===== src/rtl/metro_rx_credit_buffer_if.sv =====
// Link/NoC signal bundle for the Metro-MPI receive credit buffer.
// Signal suffixes are from the buffer's point of view; the buffer uses the slave modport.
interface metro_rx_credit_buffer_if #(
    parameter int DATA_WIDTH   = 64,
    parameter int CREDIT_WIDTH = 3
);
    logic                    link_valid_i;
    logic [DATA_WIDTH-1:0]   link_data_i;
    logic                    link_yummy_o;
    logic                    noc_valid_o;
    logic [DATA_WIDTH-1:0]   noc_data_o;
    logic                    noc_ready_i;
    logic [CREDIT_WIDTH-1:0] occupancy_o;
    logic                    overflow_o;

    modport slave (
        input  link_valid_i, link_data_i, noc_ready_i,
        output link_yummy_o, noc_valid_o, noc_data_o, occupancy_o, overflow_o
    );

    modport master (
        output link_valid_i, link_data_i, noc_ready_i,
        input  link_yummy_o, noc_valid_o, noc_data_o, occupancy_o, overflow_o
    );
endinterface


===== src/rtl/metro_rx_credit_buffer.sv =====
// Receive endpoint of the Metro-MPI credit link: DEPTH-entry flit FIFO toward the NoC,
// returning one registered yummy pulse for every flit the NoC consumes.
module metro_rx_credit_buffer #(
    parameter int DATA_WIDTH   = 64,
    parameter int CREDIT_WIDTH = 3,
    parameter int DEPTH        = 4
) (
    input  logic                     clk,
    input  logic                     reset,
    metro_rx_credit_buffer_if.slave  bus
);
    localparam int                      PTR_W      = (DEPTH > 1) ? $clog2(DEPTH) : 1;
    localparam logic [PTR_W-1:0]        LAST_PTR   = PTR_W'(DEPTH - 1);
    localparam logic [CREDIT_WIDTH-1:0] FULL_COUNT = CREDIT_WIDTH'(DEPTH);

    logic [DATA_WIDTH-1:0]   mem_q [DEPTH];
    logic [PTR_W-1:0]        wr_ptr_q, wr_ptr_d;
    logic [PTR_W-1:0]        rd_ptr_q, rd_ptr_d;
    logic [CREDIT_WIDTH-1:0] count_q, count_d;
    logic                    yummy_q, yummy_d;
    logic                    overflow_q, overflow_d;
    logic                    deq;
    logic                    enq;

    always_comb begin
        // NOTE: every signal assigned here gets a default first, so no path infers a latch.
        deq        = (count_q != '0) && bus.noc_ready_i;
        // A full FIFO still accepts when the head leaves in the same cycle.
        enq        = bus.link_valid_i && ((count_q != FULL_COUNT) || deq);
        wr_ptr_d   = wr_ptr_q;
        rd_ptr_d   = rd_ptr_q;
        count_d    = count_q;
        yummy_d    = deq;
        overflow_d = overflow_q | (bus.link_valid_i && !enq);

        if (enq) wr_ptr_d = (wr_ptr_q == LAST_PTR) ? '0 : wr_ptr_q + 1'b1;
        if (deq) rd_ptr_d = (rd_ptr_q == LAST_PTR) ? '0 : rd_ptr_q + 1'b1;

        if (enq && !deq)      count_d = count_q + 1'b1;
        else if (deq && !enq) count_d = count_q - 1'b1;
    end

    always_ff @(posedge clk or posedge reset) begin
        if (reset) begin
            // NOTE: storage is reset too, so the fall-through data output is never X after reset.
            mem_q      <= '{default: '0};
            wr_ptr_q   <= '0;
            rd_ptr_q   <= '0;
            count_q    <= '0;
            yummy_q    <= 1'b0;
            overflow_q <= 1'b0;
        end else begin
            // NOTE: non-blocking assignments so every register samples pre-edge values.
            if (enq) mem_q[wr_ptr_q] <= bus.link_data_i;
            wr_ptr_q   <= wr_ptr_d;
            rd_ptr_q   <= rd_ptr_d;
            count_q    <= count_d;
            yummy_q    <= yummy_d;
            overflow_q <= overflow_d;
        end
    end

    assign bus.noc_valid_o  = (count_q != '0);
    assign bus.noc_data_o   = mem_q[rd_ptr_q];
    assign bus.occupancy_o  = count_q;
    assign bus.link_yummy_o = yummy_q;
    assign bus.overflow_o   = overflow_q;
endmodule

===== src/flat_wrapper.sv =====
// flat-port wrapper written by rule: the top's interface ports become plain ports
module metro_rx_credit_buffer_flat 
#(
    parameter int DATA_WIDTH   = 64,
    parameter int CREDIT_WIDTH = 3,
    parameter int DEPTH        = 4
)
  (clk, reset, bus_link_valid_i, bus_link_data_i, bus_noc_ready_i, bus_link_yummy_o, bus_noc_valid_o, bus_noc_data_o, bus_occupancy_o, bus_overflow_o);
  metro_rx_credit_buffer_if #(.DATA_WIDTH(DATA_WIDTH), .CREDIT_WIDTH(CREDIT_WIDTH)) bus_i ();
  input  logic clk;
  input  logic reset;
  input wire logic [$bits(bus_i.link_valid_i)-1:0] bus_link_valid_i;
  input wire logic [$bits(bus_i.link_data_i)-1:0] bus_link_data_i;
  input wire logic [$bits(bus_i.noc_ready_i)-1:0] bus_noc_ready_i;
  output wire logic [$bits(bus_i.link_yummy_o)-1:0] bus_link_yummy_o;
  output wire logic [$bits(bus_i.noc_valid_o)-1:0] bus_noc_valid_o;
  output wire logic [$bits(bus_i.noc_data_o)-1:0] bus_noc_data_o;
  output wire logic [$bits(bus_i.occupancy_o)-1:0] bus_occupancy_o;
  output wire logic [$bits(bus_i.overflow_o)-1:0] bus_overflow_o;
  assign bus_i.link_valid_i = bus_link_valid_i;
  assign bus_i.link_data_i = bus_link_data_i;
  assign bus_i.noc_ready_i = bus_noc_ready_i;
  assign bus_link_yummy_o = bus_i.link_yummy_o;
  assign bus_noc_valid_o = bus_i.noc_valid_o;
  assign bus_noc_data_o = bus_i.noc_data_o;
  assign bus_occupancy_o = bus_i.occupancy_o;
  assign bus_overflow_o = bus_i.overflow_o;
  metro_rx_credit_buffer #(.DATA_WIDTH(DATA_WIDTH), .CREDIT_WIDTH(CREDIT_WIDTH), .DEPTH(DEPTH)) u_core (.clk(clk), .reset(reset), .bus(bus_i));
endmodule

===== config.mk =====
export PLATFORM = asap7
export DESIGN_NAME = metro_rx_credit_buffer_flat
export DESIGN_NICKNAME = d
export VERILOG_FILES = /design/src/rtl/metro_rx_credit_buffer_if.sv /design/src/rtl/metro_rx_credit_buffer.sv /design/src/flat_wrapper.sv
export SDC_FILE = /design/constraint.sdc
export NUM_CORES = 1
export LEC_CHECK = 0
export BUFFER_PORTS_ARGS = -buffer_cell BUFx4_ASAP7_75t_R
export CAP_MARGIN = 0
export CORE_ASPECT_RATIO = 1.4
export CORE_MARGIN = 1
export CORE_UTILIZATION = 60
export CORNER = WC
export CTS_BUF_LIST = BUFx4_ASAP7_75t_R BUFx8_ASAP7_75t_R BUFx16f_ASAP7_75t_R
export CTS_CLUSTER_SIZE = 40
export DETAILED_ROUTE_END_ITERATION = 7
export PLACE_DENSITY = 0.83
export SETUP_SLACK_MARGIN = 2.0
export SLEW_MARGIN = 20
export SYNTH_ARGS = -nofsm -noshare
export SYNTH_HDL_FRONTEND = slang
export SYNTH_SLANG_ARGS = --single-unit

===== constraint.sdc =====
# times in ps, capacitances in fF
create_clock -name clk -period 1500 [get_ports clk]
set_input_delay 75 -clock clk [delete_from_list [all_inputs] [get_ports clk]]
set_output_delay 75 -clock clk [all_outputs]
set_load 3 [all_outputs]

Word-level counts from Yosys, hierarchy flattened --
Index checks and enable logic that the tools add are counted.
Word-level totals: bits in registers 265, bits in latches 0, memory bits (writable) 0, bits in read-only memories 0, memories kept 0
Operators by class: add/subtract/negate cells 4, $mul 0, divide/modulo/power cells 0, order comparisons 3, eq/ne operators 3, shift-type cells 0, muxes and demuxes 10, bitwise operators 3, reductions and logical operators 11
Operator list (number):
- bitwise mux 256 bit | 1
- two-way mux 64 bit | 3
- binary-select mux 64 bit (select 2 bit) | 1
- demux 64 bit (select 2 bit) | 1
- >= comparator 3 bit (second input constant) | 2
- logical AND 1 bit | 6
- two-way mux 3 bit | 2
- NOT 2 -> 3 bit | 2
- adder 2 x 1 -> 2 bit (second input constant) | 2
- equality test 2 bit (second input constant) | 2
- two-way mux 2 bit | 2
- adder 3 x 1 -> 3 bit (second input constant) | 1
- less-than comparator 3 x 1 -> 1 bit (second input constant) | 1
- inequality test 3 bit (second input constant) | 1
- nonzero test 3 bit | 1
- subtractor 3 x 1 -> 3 bit (second input constant) | 1
- zero test 1 bit | 2
- nonzero test 2 bit | 1
- logical OR 1 bit | 1
- bitwise OR 1 bit | 1

Longest topological paths before layout --
Gate-level depths: netlist (run 1).
depth in word-level cells 8, depth in mapped cells 7, depth with buffers taken out 4

Least setup slack after synthesis (run 1) --
No wires, ideal clock.
kind flip-flop to output port, start register u_core.rd_ptr_q[0], end output port bus_noc_data_o[37], arrival 337.8 ps, data required time 1425.0 ps, setup slack 1087.2 ps, stages on the path, launching flop included 7, buffers on the path 3, cells stage by stage DFFASRHQNx1 BUFx2 BUFx2 BUFx2 NAND2x1 OA211x2 AO21x1
Between the ends: cells in the longest elaborated chain, start to end 4
Ends and longest elaborated chain:
- from (decl) | RTL line metro_rx_credit_buffer.sv:18 | logic [PTR_W-1:0] rd_ptr_q, rd_ptr_d;
- from (signal assigned) | RTL line metro_rx_credit_buffer.sv:56 | rd_ptr_q <= rd_ptr_d;
- NOT 2 -> 3 bit (not written as such) | RTL line metro_rx_credit_buffer.sv:64 | assign bus.noc_data_o = mem_q[rd_ptr_q];
- binary-select mux 64 bit (select 2 bit) | RTL line metro_rx_credit_buffer.sv:64
- two-way mux 64 bit (not written as such) (2 in a row) | RTL line metro_rx_credit_buffer.sv:64
- to (decl) | RTL line flat_wrapper.sv:17 | output wire logic [$bits(bus_i.noc_data_o)-1:0] bus_noc_data_o;
Every way passes these cells. The select of a mux whose other input is x is not followed.

Worst setup path in the final report (run 1) --
start register u_core.rd_ptr_q[0], end output port bus_noc_data_o[41]
Same word-level chain as after synthesis.

==> impl_metrics.tcl, run 1 <==
set metrics [dict create \
    status "finished clean" \
    cts_tree "built" \
    finalCritPeriodShare_pct 52.8 \
    p_int_mw 0.644 \
    maxCapViolCount 0 \
    wl_m4_um 565 \
    firstDrtPassIters 5 \
    critPathMostFrequentCell "AO21x1" \
    synth_comb_area_leader "compound AO/OA/AOI/OAI gates" \
    timing.fmax_mhz 1260 \
    wl_per_cell_um 2.13 \
    hpwl_mm 2.64 \
    nets 1928 \
    overflow 0 \
    hold_start "bus_link_data_i[62]" \
    ys_types 30 \
    synth.largest_area_cell "DFFASRHQNx1" \
    cp-startpoint "u_core.rd_ptr_q[0]" \
    path_max_fanout 91 \
    slew_violations 0 \
    skew_ps 12.0 \
    max_stage_delay_ps 158 \
    synth_compound_area_share_pct 27.4 \
    track_usage_pct 12.0 \
    place_congestion 0.549 \
    setup_slack_ps 708 \
    num_vias 14700 \
    synth_area_sq_um 208 \
    cp-start-kind "flop" \
    synthAdderAreaFrac_pct 0 \
    die_area_sq_um 427 \
    ir_worst_vdd_v 0.00223 \
    grt_max_degree 98 \
    cts_resized 0 \
    cts_buffers 15 \
    drtIter0Drc 352 \
    crit_chain "BUFx6f -> BUFx5 -> NOR2x1 -> AO21x1 -> AO21x1 -> BUFx4" \
    hold_end "u_core.mem_q[190]" \
    grt_pass1_wl_mm 6.85 \
    wirelength_mm 4.32 \
    start_util_pct 60.6 \
    post-route-min-period_ps 792 \
    required_ps 1425 \
    layout_common_cells "DFFASRHQNx1, TIEHIx1, INVx1" \
    post-cts-setup-buffer-count 0 \
    clkLatencyLatePin_ps 120 \
    via_per_inst 7.24 \
    r2r_setup_slack_ps 709 \
    critPathSlowestCell "BUFx5" \
    synth_top_area_share_pct 48.2 \
    clkSinkCount 265 \
    slew_headroom_pct 19.2 \
    fin_setup_tns_ps 0 \
    syn_to_final_growth_pct 13.8 \
    cts_root_buf "BUFx8" \
    pwr-share-clk_pct 11.5 \
    synthCells 1532 \
    end_kind "output port" \
    synth_area_leaders "DFFASRHQNx1, OA21x2, AO21x1" \
    clockBufferDepth 3 \
    p_seq_share_pct 34.4 \
    ys_ff_latch 265 \
    path_class "flop to output port" \
    swShare_pct 34.4 \
    avgSynthCellArea_sq_um 0.136 \
    drive_gt1_share_pct 29.1 \
    reg2reg_depth 6 \
    yosysWarnings 1 \
    cp_top_family "buffers and inverters" \
    combPwrFrac_pct 54.2 \
    post-place-ws_ps 702 \
    power_mw 0.985 \
    ant_nets 0 \
    synthXorXnorAreaFrac_pct 0.392 \
    seq_area_frac_synth_pct 48.2 \
    hold_depth 2 \
    worstPathArrival_ps 717 \
    synth-simple-area-share_pct 11.9 \
    grt_pass1_vias 13500 \
    worstHoldPathType "primary input to flop" \
    ios 138 \
    finalSetupViolCount 0 \
    reg2reg_from "u_core.bus.occupancy_o[1]" \
    leakagePower_nw 2210 \
    route.detailed.drc 0 \
    path_clk_slew_ps 25 \
    cellPowerDensity_mw_per_mm2 4160 \
    diodes 0 \
    fp.dieH_um 24.0 \
    final_util_pct 68.9 \
    reg2reg_to "u_core.mem_q[106]" \
    rsz0062_at_grt "no" \
    ctsHoldBuffers 0 \
    crit_buf_inv 3 \
    tightest_slew_ps 259 \
    die_w_um 17.7 \
    routed-wl-m3_mm 2.24 \
    switchingPower_mw 0.339 \
    row_count 81 \
    h-tree-depth 1 \
    port_buffers 137 \
    hold_viol 0 \
    holdWs_ps 5.07 \
    core_sq_um 344 \
    m2_length_mm 1.41 \
]
[kinds of logic (layout without fill, tap and decap cells)]
family / after synthesis / after routing
flip-flops: 265 / 265
AO/OA/AOI/OAI: 585 / 585
XOR/XNOR: 5 / 5
AND/OR/NAND/NOR: 280 / 280
buffers and inverters: 396 / 467
other: 1 / 265
[worst max-delay path by stage]
stage,to,slack (ps),cells after the start
4_1_cts,u_core.mem_q[106],693,5
5_1_grt,bus_noc_data_o[41],685,6
3_5_place_dp,u_core.mem_q[117],702,5
2_1_floorplan,u_core.bus.link_yummy_o,136,1
3_3_place_gp,u_core.mem_q[4],709,5
6_report,bus_noc_data_o[41],708,6
[layout make-up]
type	count	area [sq um]
Sequential cell	265	100
Clock buffer	23	5.48
Clock inverter	1	0.0875
Timing Repair Buffer	176	20.0
Tap cell	162	4.72
Fill cell	1781	107
Inverter	267	11.9
Tie cell	265	11.6
Multi-Input combinational cell	870	82.6
[stage by stage]
stage               instance area [sq um]  instances
global placement                      227       1984
global route                          237       2029
detailed placement                    228       1990
floorplan                             220       1796
finish                                237       2029
CTS                                   234       2014
[per-layer routing]
| metal | vias up | GRT usage [%] | share of wire, % |
|---|---|---|---|
| M1 | 5393 | - | - |
| M2 | 8096 | 28.3 | 33 |
| M3 | 1112 | 25.8 | 52 |
| M4 | 88 | 2.16 | 13 |
| M5 | 0 | 2.32 | 2.4 |
| M6 | 0 | 0 | 0 |
| M7 | - | 0 | 0 |
[state kept, by name, summed over array words and instances (netlist names)]
register	cells
u_core.mem_q	256
u_core.bus.occupancy_o	3
u_core.bus.overflow_o	1
u_core.rd_ptr_q	2
u_core.wr_ptr_q	2
u_core.bus.link_yummy_o	1
[Yosys cell counts]
cell type,number
DFFASRHQNx1,265
NOR2x1,65
OAI21x1,1
AND3x1,8
OR3x1,132
BUFx4f,1
NAND2x2,2
OA211x2,65
XNOR2x1,1
OA21x2,258
INVx4,1
BUFx6f,15
NAND2x1,64
BUFx2,73
OR5x1,1
AO21x1,259
AND2x2,3
XNOR2x2,4
NOR2x2,2
AOI211x1,1
AND4x2,1
AO32x1,1
TIEHIx1,1
INVx2,3
BUFx3,28
BUFx12f,12
OR2x2,1
OR4x2,1
INVx8,1
INVx1,262
[power by group through the flow]
stage	Combinational, mW	Sequential, mW	Clock [mW]
finish	0.534	0.338	0.113
global route	0.559	0.343	0.117
CTS	0.530	0.339	0.113
detailed placement	0.527	0.342	0
global placement	0.520	0.340	0
floorplan	0.429	0.338	0
Note: power is estimated with default switching activity, not from simulation.
==> run 2, diff against run 1 <==
--- a/config.mk
+++ b/config.mk
@@ -9,12 +9,12 @@
 export CAP_MARGIN = 0
 export CORE_ASPECT_RATIO = 1.4
 export CORE_MARGIN = 1
-export CORE_UTILIZATION = 60
+export CORE_UTILIZATION = 55
 export CORNER = WC
 export CTS_BUF_LIST = BUFx4_ASAP7_75t_R BUFx8_ASAP7_75t_R BUFx16f_ASAP7_75t_R
 export CTS_CLUSTER_SIZE = 40
 export DETAILED_ROUTE_END_ITERATION = 7
-export PLACE_DENSITY = 0.83
+export PLACE_DENSITY = 0.8
 export SETUP_SLACK_MARGIN = 2.0
 export SLEW_MARGIN = 20
 export SYNTH_ARGS = -nofsm -noshare
==> constraint.sdc (replaced) <==
# times in ps, capacitances in fF
create_clock -name clk -period 663 [get_ports clk]
set_input_delay 33.15 -clock clk [delete_from_list [all_inputs] [get_ports clk]]
set_output_delay 33.15 -clock clk [all_outputs]
set_load 3 [all_outputs]
==> run 2 against run 1 <==
Effect of this change: critical path depth down 1; routed wire length up 4.4%; power up 130%; global-route usage down 0.38 points; sequential cell count unchanged; combinational power up 130%; design area up 3.4%; via count up 4.6%; non-clock buffer count up 123; register-to-register slack worse by 570 ps; sequential share of layout area down 1.4 points; highest routed layer unchanged.
==> impl_metrics.tcl, run 2 (synthesis results as in run 1) <==
set metrics [dict create \
    grt_max_degree 130 \
    syn_to_final_growth_pct 17.6 \
    skew_ps 8.31 \
    use_m3_pct 25.6 \
    maxCapViolCount 0 \
    grt-busiest-layer "M2" \
    cp-start-kind "flop" \
    ant_nets 0 \
    slew_headroom_pct 26.1 \
    rsz0062_at_grt "no" \
    place_congestion 0.552 \
    post-cts-setup-buffer-count 0 \
    status "finished clean" \
    hpwl_mm 2.68 \
    cellPowerDensity_mw_per_mm2 9100 \
    largest_reg_flops 256 \
    cts_resized 0 \
    row_count 84 \
    path_max_fanout 48 \
    worstPathArrival_ps 555 \
    worstHoldPathType "primary input to async pin" \
    finalCritPeriodShare_pct 88.8 \
    cts_buffers 15 \
    clockBufferDepth 3 \
    layout_common_cells "DFFASRHQNx1, TIEHIx1, INVx1" \
    leakagePower_nw 2300 \
    core_sq_um 372 \
    tightest_slew_ps 236 \
    clkSinkCount 265 \
    start_util_pct 55.9 \
    firstDrtPassIters 4 \
    reg2reg_to "u_core.mem_q[230]" \
    grt_pass1_wl_mm 7.14 \
    ios 138 \
    top_register "u_core.mem_q" \
    drive_gt1_share_pct 33.6 \
    overflow 0 \
    m2_usage_pct 26.9 \
    fillCellCount 1950 \
    cts_tree "built" \
    required_ps 630 \
    die_area_sq_um 461 \
    finalSetupViolCount 0 \
    die_w_um 18.4 \
    ir_worst_vdd_v 0.00497 \
    hold_viol 0 \
    fp.dieH_um 25.0 \
    final_util_pct 65.8 \
    fin_setup_tns_ps 0 \
    end_kind "output port" \
    path_class "flop to output port" \
    nets 2051 \
    num_vias 15400 \
    slew_violations 0 \
    port_buffers 137 \
    h-tree-depth 1 \
    wirelength_mm 4.51 \
    clkLatencyLatePin_ps 116 \
    use_m4_pct 2.19 \
    post-route-min-period_ps 589 \
    path_clk_slew_ps 23 \
    wl_per_cell_um 2.09 \
    cts_root_buf "BUFx8" \
    route.detailed.drc 0 \
    diodes 0 \
    r2r_setup_slack_ps 139 \
    drtIter0Drc 430 \
    grt_pass1_vias 14000 \
    timing.fmax_mhz 1700 \
    reg2reg_from "u_core.bus.occupancy_o[1]" \
    reg2reg_depth 5 \
    track_usage_pct 11.6 \
    via_per_inst 7.12 \
]
==> run 2: worst max-delay path by stage <==
stage,start,endpoint,slack [ps]
after CTS,u_core.rd_ptr_q[1],bus_noc_data_o[44],76
after detailed placement,u_core.bus.occupancy_o[1],u_core.mem_q[219],153
after floorplan,reset,u_core.bus.link_yummy_o,218
after global routing,u_core.rd_ptr_q[0],bus_noc_data_o[6],57
final,u_core.rd_ptr_q[0],bus_noc_data_o[6],74
after global placement,u_core.bus.occupancy_o[1],u_core.mem_q[150],135
==> run 2: what timing repair did <==
action                     CTS  global route
hold endpoints to repair   321             0
setup endpoints to repair    0             0
hold buffers               132             0
==> run 2: per-stage QoR <==
step                      total power, mW  hold slack, ps  cells  cell area (sq um)  setup slack [ps]
after floorplan                      1.73            48.0   1796                220               218
after global placement               1.95            77.6   1996                228               135
after detailed placement             1.97            76.5   2000                229               153
after CTS                            2.23            1.55   2157                244              75.6
after global routing                 2.31           0.364   2159                245              57.0
final                                2.23            3.61   2159                245              74.4
==> run 2: cell type report <==
cell class	instances	area [sq um]	share of cell area [%]
Clock buffer	23	5.34	2.18
Clock inverter	2	0.131	0.0536
Tap cell	168	4.90	2.00
Inverter	267	12.0	4.91
Timing Repair Buffer	299	27.8	11.3
Multi-Input combinational cell	870	82.6	33.7
Sequential cell	265	100	41.0
Tie cell	265	11.6	4.73
==> run 2: power by group <==
| group | switching (mW) | total [mW] | internal (mW) |
|---|---|---|---|
| clock network | 0.122 | 0.252 | 0.130 |
| logic | 0.553 | 1.21 | 0.659 |
| registers | 0.0971 | 0.763 | 0.665 |
==> run 2: routing by layer <==
layer | part of all wire (%) | vias to the layer above | wire [um]
M6 | 0 | 0 | 0
M7 | 0 | - | 0
M5 | 2.0 | 0 | 90
M3 | 53 | 1110 | 2410
M1 | - | 5640 | -
M2 | 32 | 8521 | 1460
M4 | 12 | 94 | 557
==> run 2: critical path: stages (launching register included) <==
cell and delay (ps):
DFFASRHQNx1 119, BUFx3 124, NOR2x1 52, AO21x1 41
AO21x1 35, BUFx4 46
==> run 3, diff against run 2 <==
--- a/config.mk
+++ b/config.mk
@@ -5,16 +5,16 @@
 export SDC_FILE = /design/constraint.sdc
 export NUM_CORES = 1
 export LEC_CHECK = 0
+export ABC_AREA = 1
 export BUFFER_PORTS_ARGS = -buffer_cell BUFx4_ASAP7_75t_R
 export CAP_MARGIN = 0
 export CORE_ASPECT_RATIO = 1.4
 export CORE_MARGIN = 1
-export CORE_UTILIZATION = 55
+export CORE_UTILIZATION = 60
 export CORNER = WC
 export CTS_BUF_LIST = BUFx4_ASAP7_75t_R BUFx8_ASAP7_75t_R BUFx16f_ASAP7_75t_R
-export CTS_CLUSTER_SIZE = 40
 export DETAILED_ROUTE_END_ITERATION = 7
-export PLACE_DENSITY = 0.8
+export PLACE_DENSITY = 0.83
 export SETUP_SLACK_MARGIN = 2.0
 export SLEW_MARGIN = 20
 export SYNTH_ARGS = -nofsm -noshare
==> constraint.sdc (replaced) <==
# times in ps, capacitances in fF
create_clock -name clk -period 550 [get_ports clk]
set_input_delay 27.5 -clock clk [delete_from_list [all_inputs] [get_ports clk]]
set_output_delay 27.5 -clock clk [all_outputs]
set_load 3 [all_outputs]
==> run 3 against run 2 <==
Effect of this change: the run now ends with hold timing unresolved; sequential share of layout area up 1.6 points; design area fell by 3.7%; final cell count fell by 12%; synthesized cell count shrank 19%; combinational power increased by 4%; critical endpoint is now bus_noc_data_o[33]; largest power group unchanged.
==> impl_metrics.tcl, run 3 <==
set metrics [dict create \
    status "finished with violations" \
    violations "hold timing" \
    cts_tree "built" \
    fp.dieH_um 23.5 \
    async_reset_ff_share_pct 100 \
    fin_setup_tns_ps 0 \
    hpwl_mm 2.50 \
    cp-start-kind "flop" \
    finalCritPeriodShare_pct 96.4 \
    end_kind "output port" \
    worstHoldPathType "primary input to async pin" \
    ys.flop_type "DFFASRHQNx1" \
    synth.largest_area_cell "DFFASRHQNx1" \
    setup_slack_ps 20.0 \
    post-place-ws_ps 64.0 \
    largest_reg_flops 256 \
    wirelength_mm 3.79 \
    route.detailed.drc 0 \
    synth_area_leaders "DFFASRHQNx1, OAI21x1, NAND2x1" \
    avgSynthCellArea_sq_um 0.159 \
    yosysWarnings 1 \
    synth_top_area_share_pct 50.8 \
    track_usage_pct 11.3 \
    drtIter0Drc 249 \
    row_count 79 \
    seq_area_frac_synth_pct 50.8 \
    timing.fmax_mhz 1890 \
    holdWs_ps -3.93 \
    use_m3_pct 25.0 \
    num_vias 13400 \
    path_max_fanout 30 \
    skew_ps 12.4 \
    core_sq_um 326 \
    hold_viol 3 \
    via_per_inst 7.03 \
    crit_chain "INVx5 -> BUFx6f -> AO21x1 -> AO21x1 -> NAND2x1 -> BUFx4" \
    path_class "flop to output port" \
    required_ps 523 \
    tightest_slew_ps 207 \
    slew_headroom_pct 35.4 \
    r2r_setup_slack_ps 47 \
    m2_usage_pct 25.8 \
    clkLatencyLatePin_ps 122 \
    cts_root_buf "BUFx8" \
    mostFrequentLayoutCell "NAND2x1" \
    ios 138 \
    rsz0062_at_grt "yes" \
    ir_worst_vdd_v 0.00520 \
    synthTopCellsByCount "NAND2x1, DFFASRHQNx1, OAI21x1, AO21x1, BUFx2" \
    firstDrtPassIters 4 \
    reg2reg_depth 7 \
    top_register "u_core.mem_q" \
    cellPowerDensity_mw_per_mm2 10600 \
    slew_violations 0 \
    grt_pass1_vias 12500 \
    ys_types 23 \
    wl_per_cell_um 1.99 \
    clockBufferDepth 3 \
    layout_common_cells "NAND2x1, DFFASRHQNx1, TIEHIx1" \
    die_area_sq_um 407 \
    reg2reg_from "u_core.bus.occupancy_o[1]" \
    clkSinkCount 265 \
    grt_max_degree 92 \
    critPathSlowestCell "DFFASRHQNx1" \
    maxCapViolCount 0 \
    worstPathArrival_ps 503 \
    cts_buffers 15 \
    synth_most_common_cell "NAND2x1" \
    leakagePower_nw 2120 \
    grt_pass1_wl_mm 6.18 \
    grt-busiest-layer "M2" \
    critPathMostFrequentCell "AO21x1" \
    use_m4_pct 1.87 \
    nets 1810 \
    h-tree-depth 1 \
    place_congestion 0.550 \
    reg2reg_to "u_core.mem_q[246]" \
    synth_area_sq_um 198 \
    die_w_um 17.3 \
    path_clk_slew_ps 25 \
    syn_to_final_growth_pct 19.3 \
    finalSetupViolCount 0 \
    ant_nets 0 \
    synthCells 1241 \
    ys_ff_latch 265 \
    post-route-min-period_ps 530 \
    start_util_pct 60.6 \
    port_buffers 137 \
    overflow 0 \
    drive_gt1_share_pct 20.5 \
    diodes 0 \
    max_stage_delay_ps 112 \
]
[run 3: layout make-up]
type | instances | area [sq um]
well taps | 158 | 4.61
flip-flops and latches | 265 | 100
clock inverters | 6 | 0.510
tie cells | 265 | 11.6
multi-input cells | 864 | 84.0
fillers | 1669 | 90.3
clock buffers | 19 | 4.93
repair buffers | 318 | 28.8
inverters | 13 | 0.846
[run 3: worst max-delay path by stage]
stage	from	endpoint	slack, ps	cells past startpoint
5_1_grt	u_core.rd_ptr_q[1]	bus_noc_data_o[33]	2	6
6_report	u_core.rd_ptr_q[1]	bus_noc_data_o[33]	20	6
3_3_place_gp	u_core.bus.occupancy_o[1]	u_core.mem_q[81]	76	6
2_1_floorplan	reset	u_core.bus.link_yummy_o	111	1
4_1_cts	u_core.rd_ptr_q[0]	bus_noc_data_o[5]	5	6
3_5_place_dp	u_core.bus.occupancy_o[1]	u_core.mem_q[238]	64	7
[run 3: cells by family (layout without fill, tap and decap cells)]
| logic type | after synthesis | after routing | synth area share, % |
|---|---|---|---|
| buf+inv | 111 | 356 | 6.66 |
| compound gates | 516 | 516 | 26.7 |
| other cells | 1 | 265 | 0.0221 |
| xor+xnor | 6 | 6 | 0.487 |
| flops | 265 | 265 | 50.8 |
| simple gates | 342 | 342 | 15.3 |
[run 3: metrics by stage]
stage / cell area [sq um] / util (%) / instances / power (mW) / hold WS [ps]
final: 236 / 72.3 / 1908 / 2.50 / -3.93
after global routing: 236 / 72.3 / 1908 / 2.60 / 6.14
after CTS: 235 / 72.2 / 1907 / 2.51 / 7.02
after detailed placement: 220 / 67.5 / 1747 / 2.20 / 77.9
after global placement: 220 / 67.5 / 1747 / 2.18 / 78.1
after floorplan: 209 / - / 1505 / 1.92 / 36.0
[run 3: power by group]
group / switching (mW) / internal [mW] / leakage, nW
clock: 0.151 / 0.150 / 113
combinational: 0.663 / 0.598 / 1390
sequential: 0.168 / 0.772 / 619
[run 3: worst max-delay path, delay by kind of cell (launching register included)]
kind                   cells  cell delay [ps]
buffers and inverters      3              158
AOI/OAI and AO/OA          2               78
DFF                        1              112
and+or+nand+nor            1               23
[run 3: what timing repair did]
action	4_1_cts	5_1_grt
hold buffers	135	0
hold endpoints to repair	349	0
setup buffers	0	1
gates resized for setup	1	5
endpoints found under the setup margin	1	59
[run 3: routing by layer]
metal | up-vias | share of wire [%] | routed length, um
M2 | 7617 | 32 | 1220
M6 | 0 | 0 | 0
M1 | 4880 | - | -
M3 | 834 | 55 | 2080
M7 | - | 0 | 0
M4 | 86 | 10 | 390
M5 | 0 | 2.7 | 104
